### config.mk
export PLATFORM = asap7
export DESIGN_NAME = data_cache
export DESIGN_NICKNAME = d
export VERILOG_FILES = /design/src/rtl/data_cache_pkg.sv /design/src/rtl/dcache_array.sv /design/src/rtl/data_cache.sv
export SDC_FILE = /design/constraint.sdc
export NUM_CORES = 1
export LEC_CHECK = 0
export CAP_MARGIN = 20
export CORE_MARGIN = 0.5
export CORE_UTILIZATION = 55
export CORNER = TC
export DETAILED_ROUTE_END_ITERATION = 10
export DONT_BUFFER_PORTS = 1
export HOLD_SLACK_MARGIN = 3.0
export PLACE_DENSITY = 0.85
export REMOVE_ABC_BUFFERS = 1
export SLEW_MARGIN = 25
export SYNTH_ARGS = -nofsm -noshare
export SYNTH_HDL_FRONTEND = slang
export SYNTH_SLANG_ARGS = --single-unit
### constraint.sdc
# times in ps, capacitances in fF
create_clock -name clk -period 626 [get_ports clk]
set_input_delay 93.9 -clock clk [delete_from_list [all_inputs] [get_ports clk]]
set_output_delay 93.9 -clock clk [all_outputs]
set_load 3 [all_outputs]
### src/rtl/data_cache_pkg.sv
// Shared definitions for the direct-mapped write-through data cache:
// controller state type and default geometry.
package data_cache_pkg;

  localparam int MEM_W_DEFAULT = 16;
  localparam int LINES_DEFAULT = 8;

  typedef enum logic [1:0] {
    ST_IDLE    = 2'd0,
    ST_RD_MISS = 2'd1,
    ST_WR_MEM  = 2'd2,
    ST_DONE    = 2'd3
  } state_e;

endpackage

### src/rtl/dcache_array.sv
// Line storage for the data cache: per-line valid bit, tag and one data word.
// Combinational read port, single posedge write port that also sets valid.
module dcache_array
  import data_cache_pkg::*;
#(
  parameter  int LINES  = LINES_DEFAULT,
  parameter  int TAG_W  = MEM_W_DEFAULT - $clog2(LINES_DEFAULT),
  parameter  int DATA_W = MEM_W_DEFAULT,
  localparam int IDX_W  = $clog2(LINES)
) (
  input  logic              clk,
  input  logic              rst_n,
  input  logic [IDX_W-1:0]  rd_idx_i,
  output logic              rd_valid_o,
  output logic [TAG_W-1:0]  rd_tag_o,
  output logic [DATA_W-1:0] rd_data_o,
  input  logic              wr_en_i,
  input  logic [IDX_W-1:0]  wr_idx_i,
  input  logic [TAG_W-1:0]  wr_tag_i,
  input  logic [DATA_W-1:0] wr_data_i
);

  logic [LINES-1:0]  valid_q;
  logic [TAG_W-1:0]  tag_q  [LINES];
  logic [DATA_W-1:0] data_q [LINES];

  // NOTE: state uses non-blocking (<=) so every register samples pre-edge values.
  always_ff @(posedge clk or negedge rst_n) begin
    if (!rst_n) begin
      valid_q <= '0;
    end else if (wr_en_i) begin
      valid_q[wr_idx_i] <= 1'b1;
    end
  end

  // NOTE: tag/data storage is deliberately not reset; valid bits alone gate its use,
  // which keeps this a plain RAM-style array.
  always_ff @(posedge clk) begin
    if (wr_en_i) begin
      tag_q[wr_idx_i]  <= wr_tag_i;
      data_q[wr_idx_i] <= wr_data_i;
    end
  end

  assign rd_valid_o = valid_q[rd_idx_i];
  assign rd_tag_o   = tag_q[rd_idx_i];
  assign rd_data_o  = data_q[rd_idx_i];

endmodule

### src/rtl/data_cache.sv
// Direct-mapped, write-through, no-write-allocate data cache with one-word lines.
// Load hits complete in the request cycle; misses and stores stall until mem_ack.
module data_cache
  import data_cache_pkg::*;
#(
  parameter int LINES = LINES_DEFAULT,
  parameter int MEM_W = MEM_W_DEFAULT
) (
  input  logic             clk,
  input  logic             rst_n,
  input  logic [MEM_W-1:0] addr,
  input  logic [MEM_W-1:0] wdata,
  input  logic             mem_read,
  input  logic             mem_write,
  output logic [MEM_W-1:0] read_data,
  output logic             hit,
  output logic             mem_req,
  output logic             mem_we,
  output logic [MEM_W-1:0] mem_addr,
  output logic [MEM_W-1:0] mem_wdata,
  input  logic             mem_ack,
  input  logic [MEM_W-1:0] mem_rdata
);

  localparam int IDX_W = $clog2(LINES);
  localparam int TAG_W = MEM_W - IDX_W;

  state_e           state_q, state_d;
  logic             mem_req_q, mem_req_d;
  logic             mem_we_q, mem_we_d;
  logic [MEM_W-1:0] mem_addr_q, mem_addr_d;
  logic [MEM_W-1:0] mem_wdata_q, mem_wdata_d;
  logic [MEM_W-1:0] ret_q, ret_d;

  logic [MEM_W-1:0] look_addr;
  logic             rd_valid;
  logic [TAG_W-1:0] rd_tag;
  logic [MEM_W-1:0] rd_data;
  logic             lookup_hit;
  logic             wr_en;
  logic [MEM_W-1:0] wr_data;
  logic             hit_c;
  logic [MEM_W-1:0] read_data_c;

  // Outside IDLE the lookup follows the captured request, not the live inputs.
  assign look_addr  = (state_q == ST_IDLE) ? addr : mem_addr_q;
  assign lookup_hit = rd_valid && (rd_tag == look_addr[MEM_W-1:IDX_W]);

  dcache_array #(
    .LINES (LINES),
    .TAG_W (TAG_W),
    .DATA_W(MEM_W)
  ) u_array (
    .clk       (clk),
    .rst_n     (rst_n),
    .rd_idx_i  (look_addr[IDX_W-1:0]),
    .rd_valid_o(rd_valid),
    .rd_tag_o  (rd_tag),
    .rd_data_o (rd_data),
    .wr_en_i   (wr_en),
    .wr_idx_i  (mem_addr_q[IDX_W-1:0]),
    .wr_tag_i  (mem_addr_q[MEM_W-1:IDX_W]),
    .wr_data_i (wr_data)
  );

  // NOTE: every signal driven here gets a default first so no latch is inferred.
  always_comb begin
    state_d     = state_q;
    mem_req_d   = mem_req_q;
    mem_we_d    = mem_we_q;
    mem_addr_d  = mem_addr_q;
    mem_wdata_d = mem_wdata_q;
    ret_d       = ret_q;
    hit_c       = 1'b1;
    read_data_c = '0;
    wr_en       = 1'b0;
    wr_data     = mem_rdata;

    case (state_q)
      ST_IDLE: begin
        if (mem_write) begin
          // Simultaneous read+write is handled as a store.
          hit_c       = 1'b0;
          state_d     = ST_WR_MEM;
          mem_req_d   = 1'b1;
          mem_we_d    = 1'b1;
          mem_addr_d  = addr;
          mem_wdata_d = wdata;
        end else if (mem_read) begin
          if (lookup_hit) begin
            read_data_c = rd_data;
          end else begin
            hit_c      = 1'b0;
            state_d    = ST_RD_MISS;
            mem_req_d  = 1'b1;
            mem_we_d   = 1'b0;
            mem_addr_d = addr;
          end
        end
      end

      ST_RD_MISS: begin
        hit_c = 1'b0;
        if (mem_ack) begin
          wr_en     = 1'b1;
          wr_data   = mem_rdata;
          ret_d     = mem_rdata;
          mem_req_d = 1'b0;
          state_d   = ST_DONE;
        end
      end

      ST_WR_MEM: begin
        hit_c = 1'b0;
        if (mem_ack) begin
          // Write-update only when the line already holds this address.
          wr_en     = lookup_hit;
          wr_data   = mem_wdata_q;
          mem_req_d = 1'b0;
          state_d   = ST_DONE;
        end
      end

      ST_DONE: begin
        read_data_c = mem_we_q ? '0 : ret_q;
        state_d     = ST_IDLE;
      end

      default: state_d = ST_IDLE;
    endcase
  end

  always_ff @(posedge clk or negedge rst_n) begin
    if (!rst_n) begin
      state_q     <= ST_IDLE;
      mem_req_q   <= 1'b0;
      mem_we_q    <= 1'b0;
      mem_addr_q  <= '0;
      mem_wdata_q <= '0;
      ret_q       <= '0;
    end else begin
      state_q     <= state_d;
      mem_req_q   <= mem_req_d;
      mem_we_q    <= mem_we_d;
      mem_addr_q  <= mem_addr_d;
      mem_wdata_q <= mem_wdata_d;
      ret_q       <= ret_d;
    end
  end

  // Pipeline sees "no stall, no data" for as long as reset is held.
  assign hit       = hit_c | ~rst_n;
  assign read_data = rst_n ? read_data_c : '0;
  assign mem_req   = mem_req_q;
  assign mem_we    = mem_we_q;
  assign mem_addr  = mem_addr_q;
  assign mem_wdata = mem_wdata_q;

endmodule

* Word level (Yosys, flattened, before mapping)
Memory sizes are Yosys's and may differ from the RTL's.
Cells that the tools add are included.
** Word-level totals
- Flip-flop bits (word level) :: 60
- Bits in writable memories :: 232
- Input bits :: 53
- Output and inout port bits :: 51
- Word-level logic and storage cells :: 72
- Memories kept :: 2
** Memories
- u_array.data_q :: words 8, width 16, read ports 1, clocked after Yosys merged registers in 0, wr ports 1, RTL line dcache_array.sv:25 : logic [DATA_W-1:0] data_q [LINES];
- u_array.tag_q :: words 8, width 13, read ports 1, clocked after Yosys merged registers in 0, wr ports 1, RTL line dcache_array.sv:24 : logic [TAG_W-1:0] tag_q [LINES];
** Operators by class
- Magnitude comparators :: 3
- Equal/unequal tests :: 8
- Muxes and demuxes :: 38
- Bitwise gates (word level) :: 3
- Reductions and logical operators :: 11
** Operators by type and width (count)
- $mux W16 :: 11
- $pmux W16 S2 :: 1
- $mux W1 :: 16
- $eq A13 B13 Y1 :: 1
- $lt A3 B4 Y1 const B :: 2
- $mux W2 :: 4
- $or A8 B8 Y8 :: 1
- $ne A3 B3 Y1 const B :: 2
- $pmux W1 S2 :: 3
- $pmux W2 S3 :: 1
- $reduce_and A3 Y1 :: 2
- $eq A2 B2 Y1 const B :: 2
- $reduce_and A2 Y1 :: 2
- $reduce_and A4 Y1 :: 1
- $reduce_bool A2 Y1 :: 2
- $bmux W1 S3 :: 1
- $demux W1 S3 :: 1
- $ge A3 B1 Y1 const B :: 1
- $eq A2 B1 Y1 const B :: 1
- $logic_and A1 B1 Y1 :: 2
- $logic_not A2 Y1 :: 1
- $ne A2 B1 Y1 const B :: 1
- $ne A2 B2 Y1 const B :: 1
- $reduce_or A2 Y1 :: 1
- 2 further kinds :: 2

* Depth between registers and ports, before layout
Gate-level depths: netlist of the first run.
- Depth in word-level cells :: 10
- Depth in mapped cells :: 15
- Mapped depth without buffers :: 9

* Cells and area by module
A second synthesis of the first run with hierarchy kept.
** Second synthesis, totals
- Cell total of the unflattened synthesis :: 1608
- Area, all modules :: 205.316 sq um
** Modules (own cells, without submodules)
- dcache_array :: times used 1, cells each 1219, area an instance 154.956 sq um, seq. area each 70.684 sq um
- data_cache :: times used 1, cells each 389, area an instance 50.359 sq um, seq. area each 19.712 sq um

* Least setup slack after synthesis of the first run
No wires, ideal clock.
- Path kind :: flip-flop to output port
- From :: register state_q[0]
- To :: output read_data[10]
- Arrival :: 478.6 ps
- Data required time :: 532.1 ps
- Path slack :: 53.5 ps
- Stages on the path, launching flop included :: 14
- Path buffers :: 4
- Cell sequence :: DFFASRHQNx1 BUFx3 NAND3x1 BUFx3 AND3x1 AOI211x1 OR4x1 XNOR2x2 AND4x1 AND3x1 BUFx2 BUFx2 AND4x1 OA21x2
** Between the ends
- Cells in the longest elaborated chain, start to end :: 10
- Elaborated cells on any way between the ends :: 14
- Classes of those cells :: 2 x eq/ne; 8 x mux; 2 x reduce/logical; 2 x memory
** Ends and longest elaborated chain
- start: declaration :: RTL line data_cache.sv:28 : state_e state_q, state_d;
- start signal: assignment :: RTL line data_cache.sv:142 : state_q <= state_d;
- $logic_not A2 Y1 :: RTL line data_cache.sv:46, data_cache.sv:79
- $mux W16 :: RTL line data_cache.sv:46 : assign look_addr = (state_q == ST_IDLE) ? addr : mem_addr_q;
- $mem_v2 Z8 W13 / $bmux W1 S3 (equally long branches)
- $eq A13 B13 Y1 / $mux W1 (equally long branches) :: RTL line data_cache.sv:47, dcache_array.sv:45
- $logic_and A1 B1 Y1 :: RTL line data_cache.sv:47 : assign lookup_hit = rd_valid && (rd_tag == look_addr[MEM_W-1:IDX_W]);
- $mux W16 :: RTL line data_cache.sv:90 : if (lookup_hit) begin
- $mux W16 :: RTL line data_cache.sv:89 : end else if (mem_read) begin
- $mux W16 :: RTL line data_cache.sv:81 : if (mem_write) begin
- $pmux W16 S2 * :: RTL line data_cache.sv:79 : case (state_q)
- $mux W16 * :: RTL line data_cache.sv:153 : assign read_data = rst_n ? read_data_c : '0;
- end: declaration :: RTL line data_cache.sv:15 : output logic [MEM_W-1:0] read_data,
Every way passes the cells marked *; elsewhere a longest branch is shown, timed or not. The select of a mux whose other input is x is not followed.

* Worst setup path after layout of the first run
- From :: register state_q[1]
- To :: output read_data[2]
The elaborated chain is that of the path after synthesis.

==> flow_results.org, run 1 <==
** STA
- For this run, the top clock speed supported by timing is 1.501 GHz.
- The count of final max-slew check failures came to 0.
- Setup violations remaining at the end of the flow were counted as 17.
- Crit path time final :: 666.0 ps
- Unrepaired setup endpoints after global routing :: true
- For the pin with the worst max-slew slack, the measured transition is 230.5 ps.
- In this run the tightest slew margin relative to its limit is 27.97%.
- On the final layout, the worst hold slack is 15.74 ps.
- Fin Clk Skew :: 8.619 ps
- In the post-route analysis, the smallest setup slack over all paths is -40.03 ps.
- Hold violation total from the final report :: 0
- Dividing the final minimum period by the clock period gives 106.4%.

** Pwr
- The design draws 3.211 mW.
- Pwr dens :: between 10000 and 15000 nW/um^2
- Internal Dissipation :: 1.909 mW
- Share of total power in the clock network :: 14.3%
- Across the VDD grid, the largest voltage drop is 0.005649 V.
- Of the total power, combinational logic draws 50.4%.
- Leak pwr :: between 150 and 200 nW
- Sequential power share :: 35.4%
- Switching portion of total power :: ~41%
- In this run the power spent charging and discharging nets is 1.302 mW.

** Cells and area
- From synthesis to final layout, the design area changed by 5.730%.
- Antenna Cells :: 0
- The finished cells cover 243.7 um^2.
- Final std cells w/o fill :: 1901
- Fin nets :: ~1800
- Leading cell types in the layout, fill and taps excluded :: AOI22x1_ASAP7_75t_R, DFFHQNx1_ASAP7_75t_R, NOR2x1_ASAP7_75t_R
- Util after Layout :: ~59%
- Fraction of final layout cells sized beyond drive strength 1 :: 24.39%

** Logic synthesis
- Of all cell types, the one taking the most synthesized area is DFFHQNx1_ASAP7_75t_R.
- Counting flops and latches in the post-synthesis netlist gives about 290.
- YS warnings :: 1
- Avg Synthesized Cell Area :: about 0.14 um^2
- In the synthesized netlist the dominant register cell turns out to be DFFHQNx1_ASAP7_75t_R.
- Post-synth top area share :: 29.35%
- Synthesis handed over a netlist of 1682 instances.
- After synthesis the cells add up to 230.5 um^2.
- Library cells used by synthesis :: 38
- Of all flip-flops after synthesis, the portion carrying an async set or reset was around 21%.
- Sequential cell area fraction in the yosys report :: 39.21%
- By area the synthesized netlist is led by DFFHQNx1_ASAP7_75t_R, AOI22x1_ASAP7_75t_R, DFFASRHQNx1_ASAP7_75t_R.

** Global routing
- The total overflow left after global routing is 0.
- GRT Total Usage :: about 14%
- Entering global routing, the biggest net connects 74 pins.
- The first global-routing pass estimated roughly 8.2 mm of wire.
- The number of global-route vias before repair came to 15060.

** Run status
- Violated checks :: negative setup slack
- The run finished, with violations left.

** Route
- M2 WL :: 1.720 mm
- In the detailed route, the total length drawn on M3 is 2.697 mm.
- After detailed routing, the number of remaining DRC violations is 0.
- After detailed routing, the total wire length is 5.487 mm.
- Detailed routing inserted a total of 16650 vias.
- Average wire per standard cell :: roughly 2.9 um
- Initial DRC Count :: 556
- Vias per inst :: 8.759
- Remaining number of nets flagged by the antenna check after routing :: 0
- Before antenna repair, the detailed router went through 4 iterations.
- M4 wire len :: roughly 900 um

** Placed design
- DPL Wire Length :: around 3.3 mm
- After detailed placement, the total cell area comes to roughly 230 um^2.
- Placer congestion estimate :: approximately 0.57
- Including well taps, the total number of placed cells is 1767.
- Number of buffer cells added on primary ports :: 0

** Clocking
- H-tree depth :: 2
- Clock latency on the worst-skew pair, taken at its later pin, is 98 ps.
- TritonCTS buffer count :: 36
- The tree is rooted in a BUFx4_ASAP7_75t_R.
- Clock transition at the registers of the reported paths :: between 15 and 20 ps
- CTS tree :: done
- CTS saw 292 sinks.
- Worst-case clock buffer depth :: 3

** Critical path
- Data arrival, critical path :: 572 ps
- The slowest stage of the critical path is the DFFASRHQNx1_ASAP7_75t_R cell.
- The setup check on the worst reg-to-reg path leaves a slack of approximately 8.9 ps.
- Type of element launching the critical path :: register
- Required time at the worst-slack endpoint :: 532 ps
- The critical path contains buffers and inverters numbering 3 combined.
- The cell family contributing the most delay on the critical path is simple AND/OR/NAND/NOR gates.
- Setup Crit Path Kind :: reg -> out
- Max stage delay on crit path :: 73 ps
- Cell chain of the critical path :: BUFx10 > AO21x2 > BUFx10 > AND2x4 > AO221x1 > OA211x2 > NOR3x1 > AND4x1 > AND3x4 > BUFx6f > AND4x1 > OA21x2
- STA classifies the critical path endpoint as an output port.
- Critical path fanouts, max :: 31

** Floorplanning
- Starting density of the core :: 55.77%
- Die outline area :: roughly 460 um^2
- The die is 21.47 um wide.
- Site row count :: 75
- Floorplan core area :: 413.3 um^2
- Vertical extent of the die :: 21.47 um
- During I/O placement, the number of pins put on the boundary was 104.

** Worst hold path
- The worst hold path belongs to the class in -> reg.

** Flow run
- Max-cap violations in this run came to 0.
state kept, by name, summed over array words and instances (netlist names):
signal	flops
u_array.data_q	128
u_array.tag_q	104
mem_addr	16
mem_wdata	16
ret_q	16
u_array.valid_q	8
state_q	2
mem_req	1
mem_we	1
power by group through the flow:
| stage | Sequential (mW) | Combinational, mW | Clock (mW) |
|---|---|---|---|
| 2_1_floorplan | 1.15 | 1.25 | 0 |
| 3_3_place_gp | 1.15 | 1.48 | 0 |
| 3_5_place_dp | 1.15 | 1.50 | 0 |
| 4_1_cts | 1.13 | 1.58 | 0.455 |
| 5_1_grt | 1.15 | 1.67 | 0.474 |
| 6_report | 1.14 | 1.62 | 0.458 |
synth_stat cells, types with 17 or more instances:
cell / instances
BUFx2_ASAP7_75t_R: 128
DFFHQNx1_ASAP7_75t_R: 232
INVx1_ASAP7_75t_R: 109
AOI22x1_ASAP7_75t_R: 232
OA211x2_ASAP7_75t_R: 68
BUFx12f_ASAP7_75t_R: 19
NOR2x1_ASAP7_75t_R: 179
OA21x2_ASAP7_75t_R: 50
BUFx3_ASAP7_75t_R: 32
NAND2x1_ASAP7_75t_R: 76
AND3x1_ASAP7_75t_R: 167
DFFASRHQNx1_ASAP7_75t_R: 60
AO21x1_ASAP7_75t_R: 104
OR3x1_ASAP7_75t_R: 52
AND4x1_ASAP7_75t_R: 17
AND2x2_ASAP7_75t_R: 63
worst paths after layout:
path	from	end	cells after the start
hold / removal	mem_ack	state_q[1]	2
hold reg to reg	u_array.tag_q[4][10]	u_array.tag_q[4][10]	1
setup / recovery	state_q[1]	read_data[2]	12
min in group asynchronous	rst_n	ret_q[0]	2
setup reg to reg	state_q[1]	u_array.tag_q[0][6]	13
max in group asynchronous	rst_n	mem_addr[4]	2
through the flow:
| stage | setup TNS (ps) | setup WS [ps] |
|---|---|---|
| finish | -633.6 | -40.03 |
| global route | -820.7 | -51.34 |
| CTS | -491.1 | -33.31 |
| detailed placement | 0 | 38.56 |
| global placement | 0 | 40.81 |
| floorplan | -199030 | -802.4 |
cells by family after synthesis:
group           synth area share [%]
flops                          39.21
xor+xnor                      0.2783
other cells                  0.01897
compound gates                 28.87
buf+inv                        9.721
simple gates                   21.90
worst reg2reg max path, stage delays in order (launching register included):
cell and delay [ps]:
DFFASRHQNx1_ASAP7_75t_R 73, BUFx10_ASAP7_75t_R 35, AO21x2_ASAP7_75t_R 31, AO221x2_ASAP7_75t_R 49, BUFx6f_ASAP7_75t_R 27, OA33x2_ASAP7_75t_R 45
AND3x4_ASAP7_75t_R 32, BUFx3_ASAP7_75t_R 18, AO211x2_ASAP7_75t_R 24, OR4x1_ASAP7_75t_R 33, OR4x1_ASAP7_75t_R 63, NAND2x2_ASAP7_75t_R 58
BUFx24_ASAP7_75t_R 49, AOI22x1_ASAP7_75t_R 66
per-layer routing:
metal / vias to the layer above / part of all wire [%] / GRT usage [%]
M1: 5988 / - / -
M2: 8969 / 31 / 32.74
M3: 1513 / 49 / 28.89
M4: 177 / 16 / 3.825
M5: 4 / 3.0 / 3.031
M6: 0 / 0.073 / 0
M7: - / 0 / 0
timing repair:
item,in CTS,in global routing
setup endpoints to repair,17,17
hold endpoints to repair,92,5
setup buffers,25,1
pin swaps,12,2
hold buffers,33,3
cloned,5,1
layout make-up:
class / instances / area (um^2)
sequential: 292 / 90.40
multi-input combinational: 1098 / 118.8
inverter: 109 / 4.782
tap: 150 / 4.374
fill: 1803 / 169.6
clock inverter: 2 / 0.1750
tie: 60 / 2.624
timing repair buffer: 128 / 13.87
clock buffer: 62 / 8.733
No activity file was read; power rests on OpenSTA's default activity.
==> run 2: changes to the inputs <==
--- a/config.mk
+++ b/config.mk
@@ -12,9 +12,8 @@
 export DETAILED_ROUTE_END_ITERATION = 10
 export DONT_BUFFER_PORTS = 1
 export HOLD_SLACK_MARGIN = 3.0
-export PLACE_DENSITY = 0.85
+export PLACE_DENSITY_LB_ADDON = 0.25
 export REMOVE_ABC_BUFFERS = 1
-export SLEW_MARGIN = 25
 export SYNTH_ARGS = -nofsm -noshare
 export SYNTH_HDL_FRONTEND = slang
 export SYNTH_SLANG_ARGS = --single-unit
==> flow_results.org, run 2 (synthesis results as in run 1) <==
** Pwr
- The share of total power dissipated in the clock network is 15.8%.
- Reported net switching power :: 1.313 mW
- Leak pwr :: 206.9 nW
- Switching portion of total power :: roughly two fifths
- Per report_power, the sequential group accounts for 34.3% of the total.
- Pwr dens :: between 10000 and 15000 nW/um^2
- IR analysis of the VDD net gives a maximum drop of between 0.003 and 0.004 V.
- Internal power comes to about 2 mW.
- Per report_power, the combinational group accounts for 49.9% of the total.

** Floorplanning
- In this run the standard cell core region covers 413.3 um^2.
- Total I/O pin count :: 104
- Starting density of the core :: 55.77%
- Site row count :: 75
- Die outline area :: around 460 um^2
- Die width :: 21.47 um
- Vertical extent of the die :: 21.47 um

** Critical path
- Reg-to-reg slack, setup :: 9 ps
- Type of element launching the critical path :: register
- Measured in cells, the most critical reg-to-reg path has a length of 14.
- Setup Crit Path Kind :: reg -> out
- Required time at the worst-slack endpoint :: 532 ps
- Cell chain of the critical path :: BUFx6f > AO21x2 > BUFx12f > AND3x1 > OA33x2 > AND3x1 > OR4x1 > AOI211x1 > AND3x4 > BUFx6f > AND4x1 > OA21x2
- Max stage delay on crit path :: between 70 and 80 ps
- Data arrival, critical path :: ~570 ps
- Cell with the largest stage delay on the worst path :: DFFASRHQNx1_ASAP7_75t_R
- Tracing the worst setup path back leads to its startpoint at state_q[0].
- Along the worst path, the maximum fanout reaches 38.
- The worst register-to-register path begins at state_q[0].
- Setup crit end kind :: output port
- Reg2reg end :: u_array.tag_q[1][12]
- The critical path ends at read_data[9].

** Cells and area
- In the layout the commonest cells are AOI22x1_ASAP7_75t_R, DFFHQNx1_ASAP7_75t_R, NOR2x1_ASAP7_75t_R.
- Max FFs per register :: 128
- Antenna Cells :: 0
- Area Overhead vs Synth :: 7.552%
- The filler cells instantiated in the layout total 2083.
- Util after Layout :: around three fifths
- Top flop regs :: u_array.data_q x128, u_array.tag_q x104
- Of the cells placed in the final design, the portion with a size suffix greater than 1 is 25.35%.
- The register with the most flip-flops in the final layout is u_array.data_q.
- In the final design database the tool counted ~1800 nets.
- After routing the design area is approximately 250 um^2.

** Clocking
- TritonCTS buffer count :: 37
- Root Buffer :: BUFx4_ASAP7_75t_R
- The clock reaches the later pin of the worst-skew pair after a little over 100 ps.
- Clock transition at the registers of the reported paths :: 17 ps
- H-tree depth :: 2
- Worst-case clock buffer depth :: 3
- CTS tree :: done
- TritonCTS Sinks :: 292

** STA
- Headroom to the max-slew limit came out at between 20% and 30%.
- Post-route clock period utilization :: 106.3%
- For this run, the top clock speed supported by timing is 1.502 GHz.
- Setup violations remaining at the end of the flow were counted as 17.
- Hold violation total from the final report :: 0
- Final Slew Violations :: 0
- Across all setup checks in the final design, the least slack found is -39.56 ps.
- Tightest Pin Transition :: 234.4 ps
- Crit path time final :: between 600 and 700 ps
- Setup repair after global routing could not meet its margin everywhere.
- Worst hold slack :: 12.03 ps
- Clock skew on the completed layout was measured at approximately 11 ps.

** Route
- Overall routed net length :: 5.700 mm
- Remaining number of nets flagged by the antenna check after routing :: 0
- DR pass1 iterations :: 4
- Vias per inst :: 8.748
- Via Count :: 16840
- After detailed routing, the number of remaining DRC violations is 0.
- After detailed routing, the average wire length per cell comes to just under 3 um.
- Initial DRC Count :: approximately 520

** Flow run
- Number of maximum-capacitance violations :: 0

** Global routing
- Global routing consumed, over all layers together, 14.60% of the routing resources.
- Entering global routing, the biggest net connects 78 pins.
- First-pass GRT wire length :: between 8 and 9 mm
- Summed over all layers, the global routing overflow is 0.
- Via count of the first global-routing pass :: between 10000 and 15000

** Placed design
- Placer congestion estimate :: just under 0.6
- Post-placement cell area :: around 230 um^2
- The count of buffers added on input and output ports is 0.
- Worst slack after detailed placement :: 11.48 ps
- DPL Wire Length :: roughly 3.4 mm

** Run status
- The run finished, with violations left.
- Violated checks :: negative setup slack

** Worst hold path
- The worst hold path belongs to the class in -> reg.
==> run 2: cell count changes in the layout (fill, tap and decap cells not counted), moves of 3 or more <==
cell,delta
BUFx6f_ASAP7_75t_R,+5
BUFx24_ASAP7_75t_R,+3
BUFx3_ASAP7_75t_R,+6
BUFx2_ASAP7_75t_R,+3
BUFx12f_ASAP7_75t_R,+6
BUFx10_ASAP7_75t_R,-3
BUFx8_ASAP7_75t_R,+4
==> run 2: worst max-delay path, delay by kind of cell, from the launching register on <==
family	cells	cell delay [ps]
simple gates	5	164
compound gates	4	133
buf+inv	3	79
flops	1	71
==> run 2: power groups by stage <==
| stage | Clock (mW) | Sequential, mW | Combinational (mW) |
|---|---|---|---|
| final | 0.522 | 1.14 | 1.65 |
| after global routing | 0.541 | 1.15 | 1.71 |
| after CTS | 0.522 | 1.13 | 1.61 |
| after detailed placement | 0 | 1.16 | 1.49 |
| after global placement | 0 | 1.15 | 1.48 |
| after floorplan | 0 | 1.15 | 1.25 |
==> run 2: worst min path at each step <==
stage / start / slack (ps) / cells after the start / end
2_1_floorplan: u_array.data_q[0][4] / 50 / 1 / u_array.data_q[0][4]
3_3_place_gp: u_array.tag_q[2][4] / 51 / 1 / u_array.tag_q[2][4]
3_5_place_dp: u_array.data_q[0][4] / 52 / 1 / u_array.data_q[0][4]
4_1_cts: wdata[0] / 7 / 2 / mem_wdata[0]
5_1_grt: wdata[8] / 3 / 2 / mem_wdata[8]
6_report: mem_rdata[6] / 12 / 2 / ret_q[6]
==> run 2: stage by stage <==
stage	total power [mW]	TNS, ps	instances
finish	3.310	-596.9	1925
CTS	3.261	-447.3	1907
detailed placement	2.648	0	1762
floorplan	2.407	-199030	1558
global placement	2.632	0	1762
global route	3.401	-775.1	1925
==> run 2: layout make-up <==
cell class              count  area, um^2  share of cell area (%)
multi-input cells        1099       118.7                   47.88
repair buffers            149       16.56                   6.680
tie cells                  60       2.624                   1.059
well taps                 150       4.374                   1.764
inverters                 109       4.782                   1.929
clock buffers              63       10.26                   4.140
flip-flops and latches    292       90.40                   36.46
clock inverters             3      0.2187                 0.08821
==> run 2: per-layer routing <==
metal	vias to the layer above	part of all wire [%]	GRT usage, %	wire, um
M1	6040	-	-	-
M4	147	12	3.435	698
M2	9329	34	34.14	1962
M7	-	0	0	0
M3	1322	51	30.78	2880
M5	2	2.7	2.688	154
M6	0	0.070	0	4
==> run 2: repair_timing <==
action | CTS | global route
cloned | 11 | 1
setup buffers | 32 | 10
hold endpoints to repair | 94 | 7
hold buffers | 36 | 7
pin swaps | 18 | 12
endpoints found under the setup margin | 17 | 17
==> run 3: changes to the inputs <==
--- a/config.mk
+++ b/config.mk
@@ -17,3 +17,4 @@
 export SYNTH_ARGS = -nofsm -noshare
 export SYNTH_HDL_FRONTEND = slang
 export SYNTH_SLANG_ARGS = --single-unit
+export TNS_END_PERCENT = 20
==> flow_results.org, run 3 (synthesis results as in run 1) <==
** Critical path
- The critical path contains buffers and inverters numbering 3 combined.
- Reg2reg end :: u_array.tag_q[1][12]
- Logic depth of the worst register-to-register path :: 14
- Tracing the worst setup path back leads to its startpoint at state_q[0].
- The worst setup path is captured at an output port.
- Data arrival, critical path :: about 570 ps
- The critical path ends at read_data[9].
- Start of the worst register-to-register path :: state_q[0]
- The worst setup path is launched from a register.
- The critical path runs through a total of 12 cells.
- The slowest stage of the critical path belongs to the cell DFFASRHQNx1_ASAP7_75t_R.
- For flop-to-flop paths, the worst setup slack is about 11 ps.
- Max stage delay on crit path :: 71 ps
- Walking the worst path, the cells encountered are BUFx6f > AO21x2 > BUFx12f > AND3x1 > OA33x2 > AND3x1 > OR4x1 > AOI211x1 > AND3x4 > BUFx6f > AND4x1 > OA21x2.
- Required time at the worst-slack endpoint :: 532 ps
- Critical path's top delay family :: simple AND/OR/NAND/NOR gates
- Critical path fanouts, max :: 38
- Setup Crit Path Kind :: reg -> out

** Floorplanning
- Die outline area :: 461.0 um^2
- Die width :: 21.47 um
- From bottom edge to top edge, the die measures ~21 um.
- The core region is 413.3 um^2.
- In this run the count of I/O pins placed on the die edge is 104.
- Starting density of the core :: 55.77%
- The floorplan has between 70 and 80 rows.

** Global routing
- The first global-routing pass estimated 8.380 mm of wire.
- Largest net degree at the start of global routing :: 78
- GRT Total Usage :: 14.60%
- Remaining Overflow, GRT :: 0
- The number of global-route vias before repair was 14680.

** STA
- Smallest setup slack after layout :: -38.67 ps
- Setup repair after global routing could not meet its margin everywhere.
- Final Slew Violations :: 0
- Hold violation total from the final report :: 0
- Setup violation total in the final timing report :: 17
- Fin Clk Skew :: 10.56 ps
- Fmax achieved :: between 1.5 and 2 GHz
- Tightest Pin Transition :: 231.2 ps
- After layout, the worst path uses 106.2% of the clock period.
- Crit path time final :: 664.7 ps
- Worst slew margin relative to its limit :: 27.74%

** Worst hold path
- The worst hold path was traced through 2 stages.
- The worst hold path belongs to the class in -> reg.

** Route
- Overall routed net length :: approximately 5.7 mm
- DR DRC count :: 0
- For this run, the detailed router's first-pass iteration total came to 6.
- Remaining number of nets flagged by the antenna check after routing :: 0
- Initial DRC Count :: 515
- Via Count :: 16820
- Dividing the detail-routed via count by the number of cells gives 8.738.
- Average wire per standard cell :: between 2 and 3 um

** Cells and area
- The register with the most flip-flops in the layout has between 100 and 150 of them.
- The post-route netlist has 25.35% of its cells at a drive strength greater than 1.
- The net count of the finished layout is 1801.
- The layout has 2083 filler cells.
- Ranked by flip-flop count, first place goes to u_array.data_q.
- Seq. cell area :: 90.40 um^2
- The largest registers in the layout are u_array.data_q x128, u_array.tag_q x104.
- Leading cell types in the layout, fill and taps excluded :: AOI22x1_ASAP7_75t_R, DFFHQNx1_ASAP7_75t_R, NOR2x1_ASAP7_75t_R
- Combined area of the multi-input logic cells :: 118.7 um^2
- For this run, the number of standard cells in the final layout without fillers is 1925.
- Antenna Cells :: 0
- Area Overhead vs Synth :: 7.552%

** Placed design
- Timing analysis after detailed placement gives a worst setup slack of 11.48 ps.
- Placed cell count :: about 1800
- Placer congestion estimate :: roughly 0.58
- Input and output buffers added on the ports amount to 0.
- DPL Wire Length :: 3.351 mm

** Clocking
- H-tree depth :: 2
- The root buffer cell chosen for the clock tree is BUFx4_ASAP7_75t_R.
- Worst skew pair latency :: 103 ps
- CTS saw 292 sinks.
- TritonCTS buffer count :: 37
- TritonCTS built the clock tree.
- The clock passes through at most 3 buffers.
- After clock tree synthesis, the clock-pin slew on the worst setup and hold paths is 16 ps.

** Flow run
- Number of maximum-capacitance violations :: 0

** Pwr
- Dividing total power by cell area gives a power density of between 10000 and 15000 nW/um^2.
- Leak pwr :: about 210 nW
- Worst ir drop on vdd :: approximately 0.0038 V

** Run status
- The final reports fail on negative setup slack.
- Run status :: finished, violations left
run 3: cell counts in the layout (fill, tap and decap cells not counted):
No cell type changed its count.
run 3: cell type report:
cell class	count	share of cell area, %
tie	60	1.059
clock inverter	3	0.08821
timing repair buffer	149	6.680
sequential	292	36.46
multi-input combinational	1099	47.88
tap	150	1.764
inverter	109	1.929
clock buffer	63	4.140
run 3: per-stage QoR:
step / hold WS (ps) / setup TNS (ps) / cell area, um^2 / utilization (%) / total power, mW
detailed placement: 51.81 / 0 / 226.2 / 54.73 / 2.648
finish: 12.10 / -573.3 / 247.9 / 59.98 / 3.308
CTS: 6.677 / -447.5 / 246.0 / 59.51 / 3.261
global route: 3.054 / -774.2 / 247.9 / 59.98 / 3.401
global placement: 51.23 / 0 / 226.2 / 54.73 / 2.632
floorplan: 50.14 / -199030 / 215.5 / - / 2.407
run 3: how the worst min path moves through the flow:
stage / from / end / slack (ps)
floorplan: u_array.data_q[0][4] / u_array.data_q[0][4] / 50
global placement: u_array.tag_q[2][4] / u_array.tag_q[2][4] / 51
detailed placement: u_array.data_q[0][4] / u_array.data_q[0][4] / 52
CTS: wdata[0] / mem_wdata[0] / 7
global route: wdata[8] / mem_wdata[8] / 3
finish: mem_rdata[8] / ret_q[8] / 12
run 3: metal layers:
layer / vias to the layer above / wire [um] / GRT usage [%]
M1: 6040 / - / -
M7: - / 0 / 0
M3: 1328 / 2876 / 30.78
M6: 0 / 0 / 0
M5: 0 / 153 / 2.688
M4: 148 / 720 / 3.435
M2: 9304 / 1950 / 34.12
run 3: timing repair:
action	in CTS	in global routing
setup endpoints to repair	17	17
cloned	11	1
hold buffers	36	7
pin swaps	17	14
hold endpoints to repair	94	7
setup buffers	32	10
run 3: report_power, final:
group	total, mW	leakage (nW)	switching [mW]	internal [mW]
clock	0.521	14.1	0.209	0.312
combinational	1.65	130	0.905	0.747
sequential	1.14	62.3	0.199	0.937
run 3: worst reg2reg max path: stages, from the launching register on:
cell                     delay, ps
DFFASRHQNx1_ASAP7_75t_R         71
BUFx6f_ASAP7_75t_R              30
AO21x2_ASAP7_75t_R              37
BUFx12f_ASAP7_75t_R             27
AND3x1_ASAP7_75t_R              43
OA33x2_ASAP7_75t_R              42
AND3x1_ASAP7_75t_R              18
OR4x1_ASAP7_75t_R               46
BUFx3_ASAP7_75t_R               24
BUFx3_ASAP7_75t_R               17
AO211x2_ASAP7_75t_R             22
OR4x2_ASAP7_75t_R               62
NAND2x2_ASAP7_75t_R             40
BUFx10_ASAP7_75t_R              49
AOI22x1_ASAP7_75t_R             69
